`src/rtl/spi_accel_pkg.sv`:
```
// Shared types and register-map constants for the SPI accelerometer responder.
package spi_accel_pkg;

    typedef enum logic [2:0] {
        ST_IDLE,
        ST_CMD,
        ST_ADDR,
        ST_RD,
        ST_WR,
        ST_IGNORE
    } state_e;

    localparam logic [7:0] CMD_READ   = 8'h0B;
    localparam logic [7:0] CMD_WRITE  = 8'h0A;

    localparam logic [5:0] XDATA      = 6'h08;
    localparam logic [5:0] YDATA      = 6'h09;
    localparam logic [5:0] ZDATA      = 6'h0A;
    localparam logic [5:0] STATUS     = 6'h0B;
    localparam logic [5:0] POWER_CTL  = 6'h2D;
    localparam logic [5:0] SCRATCH_LO = 6'h20;
    localparam logic [5:0] SCRATCH_HI = 6'h2E;

    localparam int N_SCRATCH = 15;
    localparam int PWR_IDX   = int'(POWER_CTL - SCRATCH_LO);

endpackage

```
`src/rtl/spi_pin_sync.sv`:
```
// Synchronizes sclk/cs_n/mosi into clk and flags sclk rise/fall and cs_n fall/rise.
// Edge pulses appear SYNC_STAGES clk after the pin edge; mosi_s stays aligned with sclk.
module spi_pin_sync #(
    parameter int SYNC_STAGES = 2
) (
    input  logic clk,
    input  logic rst_n,
    input  logic sclk,
    input  logic cs_n,
    input  logic mosi,
    output logic sclk_rise,
    output logic sclk_fall,
    output logic cs_fall,
    output logic cs_rise,
    output logic cs_n_s,
    output logic mosi_s
);
    logic [SYNC_STAGES-1:0] sclk_sync_q;
    logic [SYNC_STAGES-1:0] cs_sync_q;
    logic [SYNC_STAGES-1:0] mosi_sync_q;
    logic                   sclk_prev_q;
    logic                   cs_prev_q;

    // cs_n chain resets to the deselected level so no false fall fires out of reset
    always_ff @(posedge clk or negedge rst_n) begin
        if (!rst_n) begin
            sclk_sync_q <= '0;
            cs_sync_q   <= '1;
            mosi_sync_q <= '0;
            sclk_prev_q <= 1'b0;
            cs_prev_q   <= 1'b1;
        end else begin
            sclk_sync_q <= {sclk_sync_q[SYNC_STAGES-2:0], sclk};
            cs_sync_q   <= {cs_sync_q[SYNC_STAGES-2:0], cs_n};
            mosi_sync_q <= {mosi_sync_q[SYNC_STAGES-2:0], mosi};
            sclk_prev_q <= sclk_sync_q[SYNC_STAGES-1];
            cs_prev_q   <= cs_sync_q[SYNC_STAGES-1];
        end
    end

    assign sclk_rise = sclk_sync_q[SYNC_STAGES-1] & ~sclk_prev_q;
    assign sclk_fall = ~sclk_sync_q[SYNC_STAGES-1] & sclk_prev_q;
    assign cs_fall   = ~cs_sync_q[SYNC_STAGES-1] & cs_prev_q;
    assign cs_rise   = cs_sync_q[SYNC_STAGES-1] & ~cs_prev_q;
    assign cs_n_s    = cs_sync_q[SYNC_STAGES-1];
    assign mosi_s    = mosi_sync_q[SYNC_STAGES-1];

endmodule

```
`src/rtl/spi_accel_responder.sv`:
```
// SPI mode-0 slave emulating the accelerometer register file: cmd byte, addr byte, auto-incrementing data.
// Pins are oversampled in clk (SCLK <= clk/8); MOSI taken on detected rise, MISO updated on detected fall.
module spi_accel_responder
    import spi_accel_pkg::*;
#(
    parameter int         SYNC_STAGES = 2,
    parameter logic [7:0] DEVID_AD    = 8'hAD,
    parameter logic [7:0] DEVID_MST   = 8'h1D,
    parameter logic [7:0] PARTID      = 8'hF2
) (
    input  logic       clk,
    input  logic       reset,
    input  logic       sclk,
    input  logic       cs_n,
    input  logic       mosi,
    output logic       miso,
    input  logic [7:0] x_in,
    input  logic [7:0] y_in,
    input  logic [7:0] z_in,
    input  logic       sample_valid,
    output logic       wr_strobe,
    output logic [5:0] wr_addr,
    output logic [7:0] wr_data,
    output logic [7:0] power_ctl,
    output logic       busy
);
    logic sclk_rise, sclk_fall, cs_fall, cs_rise, cs_n_s, mosi_s;

    spi_pin_sync #(.SYNC_STAGES(SYNC_STAGES)) u_pin_sync (
        .clk      (clk),
        .rst_n    (reset),
        .sclk     (sclk),
        .cs_n     (cs_n),
        .mosi     (mosi),
        .sclk_rise(sclk_rise),
        .sclk_fall(sclk_fall),
        .cs_fall  (cs_fall),
        .cs_rise  (cs_rise),
        .cs_n_s   (cs_n_s),
        .mosi_s   (mosi_s)
    );

    state_e     state_q, state_d;
    logic [2:0] bit_cnt_q, bit_cnt_d;
    logic [7:0] shift_q, shift_d;
    logic [7:0] cmd_q, cmd_d;
    logic [7:0] tx_q, tx_d;
    logic [5:0] addr_q, addr_d;
    logic       miso_q, miso_d;
    logic       wr_strobe_q, wr_strobe_d;
    logic [5:0] wr_addr_q, wr_addr_d;
    logic [7:0] wr_data_q, wr_data_d;
    logic [7:0] shx_q, shx_d, shy_q, shy_d, shz_q, shz_d;
    logic [7:0] pdx_q, pdx_d, pdy_q, pdy_d, pdz_q, pdz_d;
    logic       pend_q, pend_d;
    logic       dr_q, dr_d;
    logic [7:0] scratch_q [N_SCRATCH];
    logic [7:0] scratch_d [N_SCRATCH];

    logic [7:0] byte_in, rd_data;
    logic [5:0] rd_addr;
    logic [3:0] sidx;
    logic       byte_done, clr_dr, set_dr, busy_w;

    assign busy_w    = ~cs_n_s;
    assign byte_in   = {shift_q[6:0], mosi_s};
    assign byte_done = sclk_rise && (bit_cnt_q == 3'd7) && !cs_rise;
    assign rd_addr   = (state_q == ST_ADDR) ? byte_in[5:0] : addr_q + 6'd1;
    assign sidx      = 4'(addr_q - SCRATCH_LO);

    always_comb begin
        rd_data = 8'h00;
        if (rd_addr >= SCRATCH_LO && rd_addr <= SCRATCH_HI) begin
            rd_data = scratch_q[4'(rd_addr - SCRATCH_LO)];
        end else begin
            case (rd_addr)
                6'h00:   rd_data = DEVID_AD;
                6'h01:   rd_data = DEVID_MST;
                6'h02:   rd_data = PARTID;
                XDATA:   rd_data = shx_q;
                YDATA:   rd_data = shy_q;
                ZDATA:   rd_data = shz_q;
                STATUS:  rd_data = {7'b0, dr_q};
                default: rd_data = 8'h00;
            endcase
        end
    end

    always_ff @(posedge clk or negedge reset) begin
        if (!reset) state_q <= ST_IDLE;
        else        state_q <= state_d;
    end

    always_comb begin
        state_d     = state_q;
        bit_cnt_d   = bit_cnt_q;
        shift_d     = shift_q;
        cmd_d       = cmd_q;
        addr_d      = addr_q;
        tx_d        = tx_q;
        miso_d      = miso_q;
        wr_strobe_d = 1'b0;
        wr_addr_d   = wr_addr_q;
        wr_data_d   = wr_data_q;
        scratch_d   = scratch_q;
        clr_dr      = 1'b0;
        if (sclk_rise) begin
            shift_d   = byte_in;
            bit_cnt_d = bit_cnt_q + 3'd1;
        end
        case (state_q)
            ST_IDLE: begin
                bit_cnt_d = 3'd0;
                if (cs_fall) state_d = ST_CMD;
            end
            ST_CMD: if (byte_done) begin
                cmd_d   = byte_in;
                state_d = ST_ADDR;
            end
            ST_ADDR: if (byte_done) begin
                addr_d = byte_in[5:0];
                if (cmd_q == CMD_READ) begin
                    state_d = ST_RD;
                    tx_d    = rd_data;
                end else if (cmd_q == CMD_WRITE) begin
                    state_d = ST_WR;
                end else begin
                    state_d = ST_IGNORE;
                end
            end
            ST_RD: begin
                if (sclk_fall) begin
                    miso_d = tx_q[7];
                    tx_d   = {tx_q[6:0], 1'b0};
                end
                // Z is cleared once fully shifted out, so a STATUS byte loaded alongside still shows the sample
                if (byte_done) begin
                    addr_d = addr_q + 6'd1;
                    tx_d   = rd_data;
                    clr_dr = (addr_q == ZDATA);
                end
            end
            ST_WR: if (byte_done) begin
                wr_strobe_d = 1'b1;
                wr_addr_d   = addr_q;
                wr_data_d   = byte_in;
                if (addr_q >= SCRATCH_LO && addr_q <= SCRATCH_HI) scratch_d[sidx] = byte_in;
                addr_d = addr_q + 6'd1;
            end
            default: ;
        endcase
        if (state_q != ST_RD) miso_d = 1'b0;
        if (cs_rise) begin
            state_d   = ST_IDLE;
            bit_cnt_d = 3'd0;
        end
    end

    // Captures during a burst are parked and applied once cs_n is seen high again
    always_comb begin
        shx_d  = shx_q;
        shy_d  = shy_q;
        shz_d  = shz_q;
        pdx_d  = pdx_q;
        pdy_d  = pdy_q;
        pdz_d  = pdz_q;
        pend_d = pend_q;
        set_dr = 1'b0;
        if (pend_q && !busy_w) begin
            shx_d  = pdx_q;
            shy_d  = pdy_q;
            shz_d  = pdz_q;
            pend_d = 1'b0;
            set_dr = 1'b1;
        end
        if (sample_valid) begin
            if (busy_w) begin
                pend_d = 1'b1;
                pdx_d  = x_in;
                pdy_d  = y_in;
                pdz_d  = z_in;
            end else begin
                shx_d  = x_in;
                shy_d  = y_in;
                shz_d  = z_in;
                set_dr = 1'b1;
            end
        end
        dr_d = dr_q;
        if (clr_dr) dr_d = 1'b0;
        if (set_dr) dr_d = 1'b1;
    end

    always_ff @(posedge clk or negedge reset) begin
        if (!reset) begin
            bit_cnt_q   <= 3'd0;
            shift_q     <= 8'h00;
            cmd_q       <= 8'h00;
            addr_q      <= 6'd0;
            tx_q        <= 8'h00;
            miso_q      <= 1'b0;
            wr_strobe_q <= 1'b0;
            wr_addr_q   <= 6'd0;
            wr_data_q   <= 8'h00;
            shx_q       <= 8'h00;
            shy_q       <= 8'h00;
            shz_q       <= 8'h00;
            pdx_q       <= 8'h00;
            pdy_q       <= 8'h00;
            pdz_q       <= 8'h00;
            pend_q      <= 1'b0;
            dr_q        <= 1'b0;
            for (int i = 0; i < N_SCRATCH; i++) scratch_q[i] <= 8'h00;
        end else begin
            bit_cnt_q   <= bit_cnt_d;
            shift_q     <= shift_d;
            cmd_q       <= cmd_d;
            addr_q      <= addr_d;
            tx_q        <= tx_d;
            miso_q      <= miso_d;
            wr_strobe_q <= wr_strobe_d;
            wr_addr_q   <= wr_addr_d;
            wr_data_q   <= wr_data_d;
            shx_q       <= shx_d;
            shy_q       <= shy_d;
            shz_q       <= shz_d;
            pdx_q       <= pdx_d;
            pdy_q       <= pdy_d;
            pdz_q       <= pdz_d;
            pend_q      <= pend_d;
            dr_q        <= dr_d;
            scratch_q   <= scratch_d;
        end
    end

    assign miso      = miso_q & ~cs_n;
    assign wr_strobe = wr_strobe_q;
    assign wr_addr   = wr_addr_q;
    assign wr_data   = wr_data_q;
    assign power_ctl = scratch_q[PWR_IDX];
    assign busy      = busy_w;

endmodule

```
`config.mk`:
```
export PLATFORM = asap7
export DESIGN_NAME = spi_accel_responder
export DESIGN_NICKNAME = d
export VERILOG_FILES = /design/src/rtl/spi_accel_pkg.sv /design/src/rtl/spi_pin_sync.sv /design/src/rtl/spi_accel_responder.sv
export SDC_FILE = /design/constraint.sdc
export NUM_CORES = 1
export LEC_CHECK = 0
export BUFFER_PORTS_ARGS = -buffer_cell BUFx3_ASAP7_75t_R
export CAP_MARGIN = 20
export CORE_ASPECT_RATIO = 0.9
export CORE_MARGIN = 2.5
export CORE_UTILIZATION = 62
export CORNER = BC
export CTS_CLUSTER_SIZE = 16
export DETAILED_ROUTE_END_ITERATION = 6
export GPL_ROUTABILITY_DRIVEN = 0
export GPL_TIMING_DRIVEN = 0
export PLACE_DENSITY_LB_ADDON = 0.1
export SYNTH_ARGS = -nofsm -noshare
export SYNTH_HDL_FRONTEND = slang
export SYNTH_SLANG_ARGS = --single-unit
export TNS_END_PERCENT = 1
```
`constraint.sdc`:
```
# times in ps, capacitances in fF
create_clock -name clk -period 373 [get_ports clk]
set_input_delay 37.3 -clock clk [delete_from_list [all_inputs] [get_ports clk]]
set_output_delay 37.3 -clock clk [all_outputs]
set_load 10 [all_outputs]
```
Word level (Yosys, flattened, before mapping)
Cells that the tools add are included.

word-level totals
  register bits = 229
  output and inout bits = 25
  logic and storage cells = 159

cells by class
  add/sub/neg operators = 4
  $lt $le $gt $ge = 7
  equal/unequal tests = 22
  mux-type cells = 51
  bitwise logic cells = 12
  reductions and logical operators = 25

operators with widths
  cell                                                                   number
  8-bit 2-to-1 mux                                                       17
  120-bit bitwise mux                                                    1
  8-bit case mux with 7 select lines                                     1
  8-bit binary-select mux with 4-bit select                              1
  8-bit demux with 4-bit select                                          1
  6-bit by 4-bit equality test with 1-bit output, second input constant  5
  3-bit 2-to-1 mux                                                       8
  6-bit 2-to-1 mux                                                       3
  8-bit by 4-bit equality test with 1-bit output, second input constant  2
  1-bit 2-to-1 mux                                                       16
  8-bit case mux with 2 select lines                                     1
  6-bit >= comparator, second input constant                             2
  6-bit less-or-equal comparator, second input constant                  2
  3-bit inequality test, second input constant                           4
  6-bit case mux with 2 select lines                                     1
  5-bit >= comparator, second input constant                             2
  4-bit NOT with 5-bit output                                            2
  2-bit nonzero test                                                     5
  3-bit case mux with 3 select lines                                     1
  2-bit AND reduction                                                    4
  4-bit AND reduction                                                    2
  4-bit by 1-bit subtractor with 4-bit output, second input constant     2
  6-bit by 1-bit adder with 6-bit output, second input constant          1
  3-bit by 2-bit equality test with 1-bit output, second input constant  2
  19 further kinds                                                       35

Logic depth before layout (Yosys ltp)
Gate-level depths: netlist of the first run.

  word-level depth = 11
  depth in mapped cells = 13

Modules after synthesis
From an unflattened synthesis of the first run, not the netlist that was laid out.

second synthesis, totals
  cell total of the unflattened synthesis = 1,207
  area total of the unflattened synthesis = 180.034 µm²

by module, submodules not included
  module               instances  cells each  area each (µm²)
  spi_accel_responder  1          1,188       176.141
  spi_pin_sync         1          19          3.893

Worst setup path before layout of the first run
No wires, ideal clock.

  kind = reg-to-reg
  start point = register u_pin_sync.cs_sync_q[1]
  end point = register scratch_q[88] (netlist bit)
  setup time = 14.7 ps
  arrival = 284.8 ps
  data required time = 358.3 ps
  setup slack = 73.6 ps
  stages on the path, launching flop included = 14
  path through = DFFASRHQNx1 -> BUFx3 -> INVx3 -> NAND2x1 -> AND2x4 -> NAND2x2 -> INVx2 -> AND4x2 -> AND3x1 -> BUFx6f -> NAND2x2 -> BUFx6f -> NAND2x1 -> OA21x2

between the ends
  longest elaborated chain between the ends = 4

ends and longest elaborated chain
  item                           RTL line                    source
  from (decl)                    spi_pin_sync.sv:19          logic [SYNC_STAGES-1:0] cs_sync_q;
  from (signal assigned)         spi_pin_sync.sv:34          cs_sync_q <= {cs_sync_q[SYNC_STAGES-2:0], cs_n};
  1-bit AND                      spi_pin_sync.sv:44          assign cs_rise = cs_sync_q[SYNC_STAGES-1] & ~cs_prev_q;
  1-bit logical NOT              spi_accel_responder.sv:67   assign byte_done = sclk_rise && (bit_cnt_q == 3'd7) && !cs_rise;
  1-bit logical AND              spi_accel_responder.sv:67
  3-bit AND reduction (no line)  -
  to (signal assigned)           spi_accel_responder.sv:232  scratch_q <= scratch_d;
  to (decl)                      spi_accel_responder.sv:57   logic [7:0] scratch_q [N_SCRATCH];

Every way passes these cells.
A chain may end at the register's enable or synchronous reset.

Worst setup path after layout of the first run
  start point = register u_pin_sync.sclk_sync_q[1]
  end point = register scratch_q[97] (netlist bit)

between the ends
  longest elaborated chain between the ends = 4

ends and longest elaborated chain
  item                            RTL line                   source
  from (decl)                     spi_pin_sync.sv:18         logic [SYNC_STAGES-1:0] sclk_sync_q;
  from (signal assigned)          spi_pin_sync.sv:33         sclk_sync_q <= {sclk_sync_q[SYNC_STAGES-2:0], sclk};
  1-bit AND                       spi_pin_sync.sv:41         assign sclk_rise = sclk_sync_q[SYNC_STAGES-1] & ~sclk_prev_q;
  1-bit logical AND (2 in a row)  spi_accel_responder.sv:67
  3-bit AND reduction (no line)   -

Every way passes these cells.

==> flow_summary_export.csv, run 1 <==
group,metric,value,unit
timing,hold_ws,2.56,ps
cts,clk_latency,75,ps
detailed_routing,drtAntennaViolNets,0,
logic_synthesis,avgSynthCellArea,0.150,um^2
final_layout,nFillCells,1464,
worst_setup_path,arrival,368,ps
detailed_routing,num_vias,13700,
min_path,hp-start,"x_in[5]",
floorplan,fp.dieH,21.2,um
placement,port_buffers,54,
timing,worst_pin_slew,175,ps
status,status,"finished, final reports clean",
detailed_routing,drtPass1Iterations,4,
cts,cts_setup_buffers,0,
logic_synthesis,seq_area_frac_synth,48.0,%
timing,fmax,3.25,GHz
cts,clk_pin_slew_worst_paths,13,ps
logic_synthesis,synth-main-ff-cell,"DFFASRHQNx1",
min_path,hold_end,"shx_q[5]",
logic_synthesis,synth_compound_area_share,27.5,%
global_routing,grt_pass1_wl,6730,um
pwr,vdd_ir_drop_max,3.95,mV
timing,setup_viol,0,
worst_setup_path,critPathMaxStageDelay,60,ps
logic_synthesis,syn_inst,1207,
worst_setup_path,crit-reg2reg-capture,"scratch_q[97]",
worst_setup_path,cp_num_buf_inv,4,
min_path,hold_class,"primary input to flip-flop",
global_routing,grt_overflow_total,0,
final_layout,regArea,86.8,um^2
cts,cts-hold-fix-buffers,90,
worst_setup_path,crit_fanout,10,
logic_synthesis,synth_area,181,um^2
min_path,min_path_cells,5,
global_routing,grt_pass1_vias,12000,
timing,hold_violations,0,
worst_setup_path,rr_startpoint,"u_pin_sync.sclk_sync_q[1]",
final_layout,syn_to_final_growth,18.2,%
detailed_routing,post-route-drc-count,0,
job,max_cap_viol_count,0,
pwr,combPwrFrac,31.7,%
pwr,power_leakage,112,nW
timing,relSlewSlack,45.4,%
logic_synthesis,synthDistinctLibCells,43,
logic_synthesis,synth_seq_cells,229,
logic_synthesis,synth_comb_area_leader,"compound AO/OA/AOI/OAI gates",
logic_synthesis,postSynth.asyncResetShare,100,%
worst_setup_path,cp-start-kind,"flip-flop",
detailed_routing,via_per_inst,7.82,
cts,cts_max_path_buffers,3,
final_layout,diodes,0,
worst_setup_path,reg2reg_depth,12,
detailed_routing,dr.first_iter.drc_count,434,
pwr,p_clk_share,35.7,%
timing,rsz0062_at_grt,"false",
timing,final.period_utilization,82.5,%
worst_setup_path,crit_type,"flip-flop to flip-flop",
final_layout,fin_nets,1645,
worst_setup_path,worstPathCellList,"INVx4, AND4x1, AND2x4, NAND2x2, INVx2, AND4x2, AND3x1, BUFx6f, NAND2x2, BUFx6f, NAND2x1, OA21x2",
global_routing,grt_max_degree,64,
floorplan,fp.dieW,23.0,um
pwr,intPower,1.41,mW
cts,cts-root-buf,"BUFx4",
worst_setup_path,required,433,ps
logic_synthesis,ys_warn_count,1,
timing,skew,5.93,ps
timing,slew_viol_final,0,
timing,tns,0,ps
floorplan,fp.dieArea,488,um^2
timing,finalCriticalPeriod,308,ps
final_layout,multiInputGateArea,81.7,um^2
detailed_routing,avgRoutedWirePerCell,2.52,um
cts,tritoncts,"built",
logic_synthesis,synth_xor_area_share,0.0887,%
placement,hpwl,3160,um
global_routing,gr-usage-all-layers,10.6,%
floorplan,coreArea,286,um^2
floorplan,io-pin-count,55,
pwr,switching_share,36.3,%
logic_synthesis,synth_simple_gate_area_share,17.6,%
pwr,power_density,10300,nW/um^2
logic_synthesis,synth_fa_ha_area_share,0,%
worst_setup_path,crit_path_top_delay_cell,"DFFASRHQNx1",
worst_setup_path,worst-r2r-setup-slack,65,ps
cts,ctsResizeCount,0,
detailed_routing,wirelength,4410,um
pwr,power.switching,0.802,mW
final_layout,drive_above_1_share,33.7,%
pwr,p_seq_share,32.6,%
cts,cts_buffers,27,
worst_setup_path,cp-end-kind,"flip-flop",
cts,cts_sinks,229,
worst_setup_path,path_delay_family,"simple AND/OR/NAND/NOR gates",
cts,cts_htree_levels,1,
floorplan,num_rows,59,
floorplan,start_util,63.3,%
layout by cell type, fill, tap and decap left out, types with 17 or more instances in the layout:
cell type	instances
AND3x1	54
AO21x1	111
BUFx2	180
TIEHIx1	229
NAND2x1	116
OA21x2	113
NOR2x1	37
BUFx8	27
OR3x1	22
INVx1	81
AOI22x1	23
AOI21x1	89
OAI21x1	17
AO22x1	23
AND2x2	75
BUFx3	69
DFFASRHQNx1	229
worst register-to-register path, delay by kind of cell, from the launching register on:
kind | cells | stage delay [ps]
AO/OA/AOI/OAI | 1 | 17
AND/OR/NAND/NOR | 7 | 151
buffers and inverters | 4 | 66
flip-flops | 1 | 60
layer usage:
metal	track usage [%]	wire [um]	vias to the layer above	share of wire, %
M4	3.48	766	114	17
M1	-	-	4741	-
M3	20.5	2060	1311	47
M7	0	0	-	0
M6	0	2	0	0.045
M5	1.84	121	2	2.7
M2	26.1	1460	7532	33
flip-flops by register name, summed over array words and instances (netlist names), 2 cells and up:
name	count
scratch_q	112
cmd_q	8
pdx_q	8
pdy_q	8
pdz_q	8
power_ctl	8
shx_q	8
shy_q	8
shz_q	8
tx_q	8
wr_data	8
shift_q	7
addr_q	6
wr_addr	6
bit_cnt_q	3
state_q	3
u_pin_sync.cs_sync_q	2
u_pin_sync.mosi_sync_q	2
u_pin_sync.sclk_sync_q	2
cells in the mapped netlist (all sizes together), types with 2 or more instances:
cell type,n,area [um^2]
OA211,14,1.63
OR3,22,1.92
AOI22,23,3.35
OA21,113,11.5
DFFASRHQN,229,86.8
INV,86,3.89
NAND3,2,0.321
AO21,111,9.71
OAI22,6,0.875
BUF,102,8.44
OA222,5,0.875
AND3,55,4.93
AND5,2,0.233
AO22,23,3.02
NAND2,124,11.3
AND4,7,0.729
OA22,11,1.60
AOI21,89,10.4
NOR2,37,3.24
OR4,5,0.510
OAI21,17,1.98
OR2,3,0.262
AO211,2,0.467
AO221,15,2.19
AO32,7,0.816
AOI211,5,0.875
AND2,85,8.02
OR5,2,0.233
kinds of logic (layout without fill, tap and decap cells):
group,count (synthesis),count (layout)
AOI/OAI and AO/OA,443,443
and+or+nand+nor,345,345
DFF,229,229
buffers and inverters,188,386
other,1,229
xor gates and xnor gates,1,1
worst max path at each step:
stage	start	endpoint	slack (ps)	cells past startpoint
after global placement	reset	u_pin_sync.cs_prev_q	60	1
after global routing	u_pin_sync.sclk_sync_q[1]	scratch_q[3]	59	12
after CTS	u_pin_sync.sclk_sync_q[1]	scratch_q[16]	71	12
final	u_pin_sync.sclk_sync_q[1]	scratch_q[97]	65	12
after detailed placement	shift_q[0]	tx_q[0]	76	9
after floorplan	u_pin_sync.cs_sync_q[1]	scratch_q[88]	74	13
power groups by stage:
stage	clock network, mW	logic [mW]	registers [mW]
floorplan	0	0.530	0.725
global placement	0	0.646	0.734
detailed placement	0	0.656	0.733
CTS	0.792	0.686	0.720
global route	0.823	0.720	0.723
finish	0.790	0.700	0.721
layout make-up:
type / count / area share, %
flip-flops and latches: 229 / 40.6
multi-input cells: 789 / 38.2
repair buffers: 151 / 5.88
tie cells: 229 / 4.68
plain buffers: 102 / 3.95
clock buffers: 45 / 3.16
inverters: 86 / 1.82
well taps: 118 / 1.61
clock inverters: 2 / 0.0818
through the flow:
stage          std cells  setup slack, ps  util (%)  power, mW  instance area [um^2]
2_1_floorplan       1435             73.6         -       1.26                   191
3_3_place_gp        1607             60.0      69.7       1.38                   199
3_5_place_dp        1610             76.4      70.0       1.39                   200
4_1_cts             1747             71.4      74.8       2.20                   214
5_1_grt             1751             59.1      74.9       2.27                   214
6_report            1751             65.3      74.9       2.21                   214
No activity file was read; power rests on OpenSTA's default activity.
==> run 2, diff against run 1 <==
Clock period 373 ps to 310 ps, I/O delays scaled along.
==> flow_summary_export.csv, run 2 (synthesized netlist as in run 1, its figures left out) <==
group,metric,value,unit
status,status,"finished, final reports clean",
detailed_routing,drtAntennaViolNets,0,
final_layout,final_cell_mix,"DFFASRHQNx1 (229), TIEHIx1 (229), BUFx2 (180)",
floorplan,fp.dieH,21.2,um
global_routing,grt_max_degree,64,
placement,port_buffers,54,
job,max_cap_viol_count,0,
timing,finalCriticalPeriod,305,ps
global_routing,grt_pass1_vias,12000,
cts,cts_buffers,27,
worst_setup_path,crit_path_top_delay_cell,"DFFASRHQNx1",
floorplan,fp.dieW,23.0,um
global_routing,grt_pass1_wl,6730,um
worst_setup_path,crit_type,"flip-flop to flip-flop",
detailed_routing,wl_m4,781,um
detailed_routing,drtPass1Iterations,4,
final_layout,diodes,0,
timing,hold_violations,0,
cts,tritoncts,"built",
global_routing,gr-usage-all-layers,10.6,%
worst_setup_path,critPathMaxStageDelay,43,ps
timing,relSlewSlack,44.2,%
cts,cts-root-buf,"BUFx4",
worst_setup_path,crit_fanout,10,
placement,hpwl,3160,um
min_path,hold_class,"primary input to asynchronous set/reset pin",
detailed_routing,routedLengthm2,1440,um
pwr,power_density,12400,nW/um^2
timing,rsz0062_at_grt,"false",
final_layout,fin_nets,1646,
detailed_routing,wirelength,4410,um
pwr,vdd_ir_drop_max,4.77,mV
worst_setup_path,arrival,363,ps
cts,cts_sinks,229,
detailed_routing,dr.first_iter.drc_count,417,
worst_setup_path,worstPathCellList,"BUFx3, INVx3, NAND2x1, AND2x4, NAND2x2, INVx2, AND4x2, AND3x1, BUFx6f, NAND2x2, BUFx6f, NAND2x1, OA21x2",
cts,clk_pin_slew_worst_paths,12,ps
final_layout,top_register,"scratch_q",
final_layout,drive_above_1_share,33.8,%
worst_setup_path,cp-start-kind,"flip-flop",
final_layout,largest_reg_flops,112,
pwr,power_leakage,112,nW
worst_setup_path,cp-end-kind,"flip-flop",
timing,setup_viol,0,
timing,tns,0,ps
floorplan,start_util,63.3,%
timing,slew_viol_final,0,
floorplan,io-pin-count,55,
final_layout,syn_to_final_growth,18.3,%
cts,clk_latency,75,ps
detailed_routing,num_vias,13700,
floorplan,fp.dieArea,488,um^2
detailed_routing,via_per_inst,7.81,
floorplan,coreArea,286,um^2
timing,final.period_utilization,98.2,%
cts,cts_htree_levels,1,
timing,postLayoutSetupSlackWorst,5.46,ps
cts,cts_max_path_buffers,3,
detailed_routing,avgRoutedWirePerCell,2.52,um
timing,fmax,3.28,GHz
timing,skew,5.86,ps
timing,worst_pin_slew,178,ps
placement,place_worst_setup_slack,13.4,ps
detailed_routing,post-route-drc-count,0,
floorplan,num_rows,59,
detailed_routing,wl_m3,2070,um
global_routing,grt_overflow_total,0,
worst_setup_path,required,369,ps
[run 2: worst max-delay path: cells and delay by family (launching register included)]
family                 cells  cell delay, ps
buffers and inverters      5              81
AND/OR/NAND/NOR            7             132
flip-flops                 1              43
AO/OA/AOI/OAI              1              17
[run 2: power breakdown]
| part | switching, mW | internal [mW] | leakage (nW) |
|---|---|---|---|
| logic | 0.505 | 0.339 | 82.5 |
| registers | 0.0623 | 0.805 | 24.2 |
| clock network | 0.398 | 0.552 | 5.86 |
| total | 0.965 | 1.70 | 112 |
[run 2: path summary, 6_finish.rpt]
path,startpoint,endpoint,slack (ps),cells after the start
min in group clk,cs_n,u_pin_sync.cs_sync_q[0],5,5
min,reset,pdy_q[7],3,5
max reg2reg,u_pin_sync.cs_sync_q[1],scratch_q[97],5,13
max,u_pin_sync.cs_sync_q[1],scratch_q[97],5,13
max in group asynchronous,reset,scratch_q[99],210,6
min reg2reg,u_pin_sync.sclk_sync_q[0],u_pin_sync.sclk_sync_q[1],31,1
[run 2: repair_timing]
item,CTS,global route
setup buffers,0,1
endpoints found under the hold margin,102,0
gates resized for setup,0,1
endpoints found under the setup margin,0,25
hold buffers,94,0
[run 2: area by class of cell]
class,count,area [um^2]
Tap cell,118,3.44
Multi-Input combinational cell,789,81.7
Timing Repair Buffer,152,12.7
Clock buffer,45,6.77
Inverter,86,3.91
Buffer,102,8.44
Tie cell,229,10.0
Fill cell,1451,71.7
Sequential cell,229,86.8
Clock inverter,2,0.175
[run 2: through the flow]
| stage | power, mW | cells | util, % | hold WS [ps] | area [um^2] |
|---|---|---|---|---|---|
| detailed placement | 1.67 | 1610 | 70.0 | 31.3 | 200 |
| floorplan | 1.51 | 1435 | - | 5.21 | 191 |
| CTS | 2.64 | 1751 | 74.9 | 0.872 | 214 |
| finish | 2.66 | 1752 | 74.9 | 3.00 | 214 |
| global placement | 1.66 | 1607 | 69.7 | 31.3 | 199 |
| global route | 2.73 | 1752 | 74.9 | 1.02 | 214 |
[run 2: metal layers]
layer	GRT usage (%)	up-vias	share of wire, %
M5	1.81	5	2.8
M4	3.37	121	18
M2	26.2	7455	33
M1	-	4743	-
M7	0	-	0
M6	0	0	0.023
M3	20.5	1351	47
==> run 3, diff against run 2 <==
Settings changed: ABC_AREA from default to 1.
==> flow_summary_export.csv, run 3 <==
group,metric,value,unit
status,status,"finished, final reports clean",
min_path,hold_class,"primary input to flip-flop",
logic_synthesis,synth_seq_cells,229,
timing,relSlewSlack,37.8,%
detailed_routing,avgRoutedWirePerCell,2.14,um
cts,tritoncts,"built",
global_routing,gr-usage-all-layers,9.73,%
placement,hpwl,3030,um
detailed_routing,dr.first_iter.drc_count,275,
timing,final.period_utilization,98.0,%
placement,placed_area,212,um^2
final_layout,largest_reg_flops,112,
detailed_routing,post-route-drc-count,0,
detailed_routing,wl_m4,506,um
timing,tns,0,ps
logic_synthesis,yosysTopAreaCellShare,44.9,%
cts,cts_buffers,26,
timing,slew_viol_final,0,
worst_setup_path,worst-r2r-setup-slack,6,ps
cts,clk_latency,77,ps
worst_setup_path,cp-start-kind,"flip-flop",
logic_synthesis,synth_commonest_cells,"DFFASRHQNx1 (229), OAI21x1 (220), INVx1 (218)",
cts,cts_htree_levels,1,
worst_setup_path,crit_fanout,10,
global_routing,grt_overflow_total,0,
global_routing,grt_max_degree,87,
detailed_routing,routedLengthm2,1430,um
global_routing,grt_pass1_vias,12400,
logic_synthesis,avgSynthCellArea,0.137,um^2
cts,cts_sinks,229,
global_routing,grt.busiest_layer,"M2",
final_layout,top_register,"scratch_q",
worst_setup_path,cp_num_buf_inv,3,
detailed_routing,num_vias,14000,
final_layout,final_cell_mix,"DFFASRHQNx1 (229), TIEHIx1 (229), OAI21x1 (220)",
timing,skew,7.69,ps
timing,postLayoutSetupSlackWorst,6.09,ps
logic_synthesis,synthDistinctLibCells,30,
timing,worst_pin_slew,199,ps
timing,rsz0062_at_grt,"true",
timing,setup_viol,0,
worst_setup_path,crit_type,"flip-flop to flip-flop",
pwr,power_leakage,114,nW
floorplan,num_rows,61,
floorplan,fp.dieW,23.6,um
logic_synthesis,ys_warn_count,1,
final_layout,diodes,0,
logic_synthesis,postSynth.asyncResetShare,100,%
cts,cts-root-buf,"BUFx4",
detailed_routing,wirelength,4250,um
pwr,power,2.75,mW
worst_setup_path,required,371,ps
detailed_routing,drtAntennaViolNets,0,
final_layout,fin_nets,1868,
timing,fmax,3.29,GHz
final_layout,drive_above_1_share,19.4,%
global_routing,grt_util_m2,22.5,%
floorplan,coreArea,305,um^2
timing,hold_violations,0,
logic_synthesis,seq_area_frac_synth,44.9,%
final_layout,syn_to_final_growth,18.2,%
placement,port_buffers,54,
detailed_routing,drtPass1Iterations,4,
final_layout,final_area,229,um^2
logic_synthesis,synth_area,193,um^2
detailed_routing,via_per_inst,7.06,
worst_setup_path,path_delay_family,"simple AND/OR/NAND/NOR gates",
pwr,vdd_ir_drop_max,5.57,mV
global_routing,grtUsagem4,2.24,%
timing,finalCriticalPeriod,304,ps
worst_setup_path,crit_path_top_delay_cell,"DFFASRHQNx1",
logic_synthesis,synth-main-ff-cell,"DFFASRHQNx1",
cts,clk_pin_slew_worst_paths,14,ps
logic_synthesis,yosysMostFrequentCell,"DFFASRHQNx1",
worst_setup_path,crit_top_cell,"OAI21x1",
worst_setup_path,critPathMaxStageDelay,54,ps
logic_synthesis,synth.largest_area_cell,"DFFASRHQNx1",
worst_setup_path,worstPathCellList,"INVx2, NAND3x2, BUFx6f, NAND2x1, OAI21x1, NAND2x2, INVx3, OAI21x1, NAND2x1, OAI21x1, NAND2x1, OAI21x1, NAND2x2",
logic_synthesis,syn_inst,1416,
floorplan,fp.dieArea,514,um^2
global_routing,gr-usage-m3,20.6,%
logic_synthesis,netlist_top_cells_area,"DFFASRHQNx1 (45%), OAI21x1 (13%), NOR2x1 (7.5%)",
detailed_routing,wl_m3,2200,um
job,max_cap_viol_count,0,
placement,place_worst_setup_slack,5.39,ps
floorplan,fp.dieH,21.8,um
floorplan,start_util,63.4,%
global_routing,grt_pass1_wl,6600,um
worst_setup_path,arrival,365,ps
pwr,power_density,12100,nW/um^2
timing,hold_ws,3.48,ps
floorplan,io-pin-count,55,
cts,cts_max_path_buffers,3,
worst_setup_path,cp-end-kind,"flip-flop",
run 3: cell types whose count changed after synthesis, sizes merged, moves of 19 or more:
| cell | before | now |
|---|---|---|
| OAI21 | 17 | 220 |
| NOR2 | 37 | 175 |
| INV | 86 | 223 |
| OA21 | 113 | 4 |
| AND2 | 85 | 10 |
| AO21 | 111 | 135 |
| NAND2 | 124 | 148 |
| AOI21 | 89 | 66 |
| AOI22 | 23 | 0 |
| OR3 | 22 | 0 |
| NAND3 | 2 | 23 |
| AO22 | 23 | 4 |
run 3: cell families (layout without fill, tap and decap cells):
kind of cell	Yosys count	in the layout	synth area share [%]
xor+xnor	2	2	0.166
other cells	1	229	0.0226
flops	229	229	44.9
compound gates	454	454	25.7
buf+inv	323	537	9.23
simple gates	407	407	20.0
run 3: per-layer routing:
layer	share of wire [%]	vias to the layer above
M4	12	94
M1	-	5140
M7	0	-
M6	0.024	0
M3	52	981
M2	34	7759
M5	2.5	2
run 3: area by class of cell:
class | count | area, um^2
timing repair buffer | 166 | 13.8
clock buffer | 45 | 7.60
buffer | 100 | 8.02
multi-input combinational | 863 | 88.6
tie | 229 | 10.0
sequential | 229 | 86.8
fill | 1537 | 76.5
clock inverter | 3 | 0.219
inverter | 223 | 9.89
tap | 122 | 3.56
run 3: worst min-delay path, delay by kind of cell:
family	cells	cell delay [ps]
AO/OA/AOI/OAI	1	14
buffers and inverters	4	48
run 3: per-stage QoR:
stage / utilization [%] / std cells
floorplan: - / 1644
global placement: 69.3 / 1820
detailed placement: 69.6 / 1822
CTS: 74.5 / 1970
global route: 74.9 / 1980
finish: 74.9 / 1980
run 3: where the power goes:
| part | switching [mW] | internal [mW] |
|---|---|---|
| registers | 0.0459 | 0.786 |
| logic | 0.605 | 0.266 |
| clock network | 0.412 | 0.639 |
| total | 1.06 | 1.69 |
run 3: worst paths after layout:
path	startpoint	end	cells after the start
max in group asynchronous	reset	u_pin_sync.cs_sync_q[0]	6
worst max-delay path	state_q[1]	tx_q[3]	13
worst min register to register	u_pin_sync.mosi_sync_q[0]	u_pin_sync.mosi_sync_q[1]	1
worst max register to register	state_q[1]	tx_q[3]	13
min in group asynchronous	reset	scratch_q[27]	5
worst min-delay path	y_in[6]	pdy_q[6]	5
run 3: repair_timing:
action,CTS,global route
hold endpoints to repair,123,7
endpoints found under the setup margin,0,22
gates resized for setup,0,5
setup buffers,0,3
hold buffers,100,6
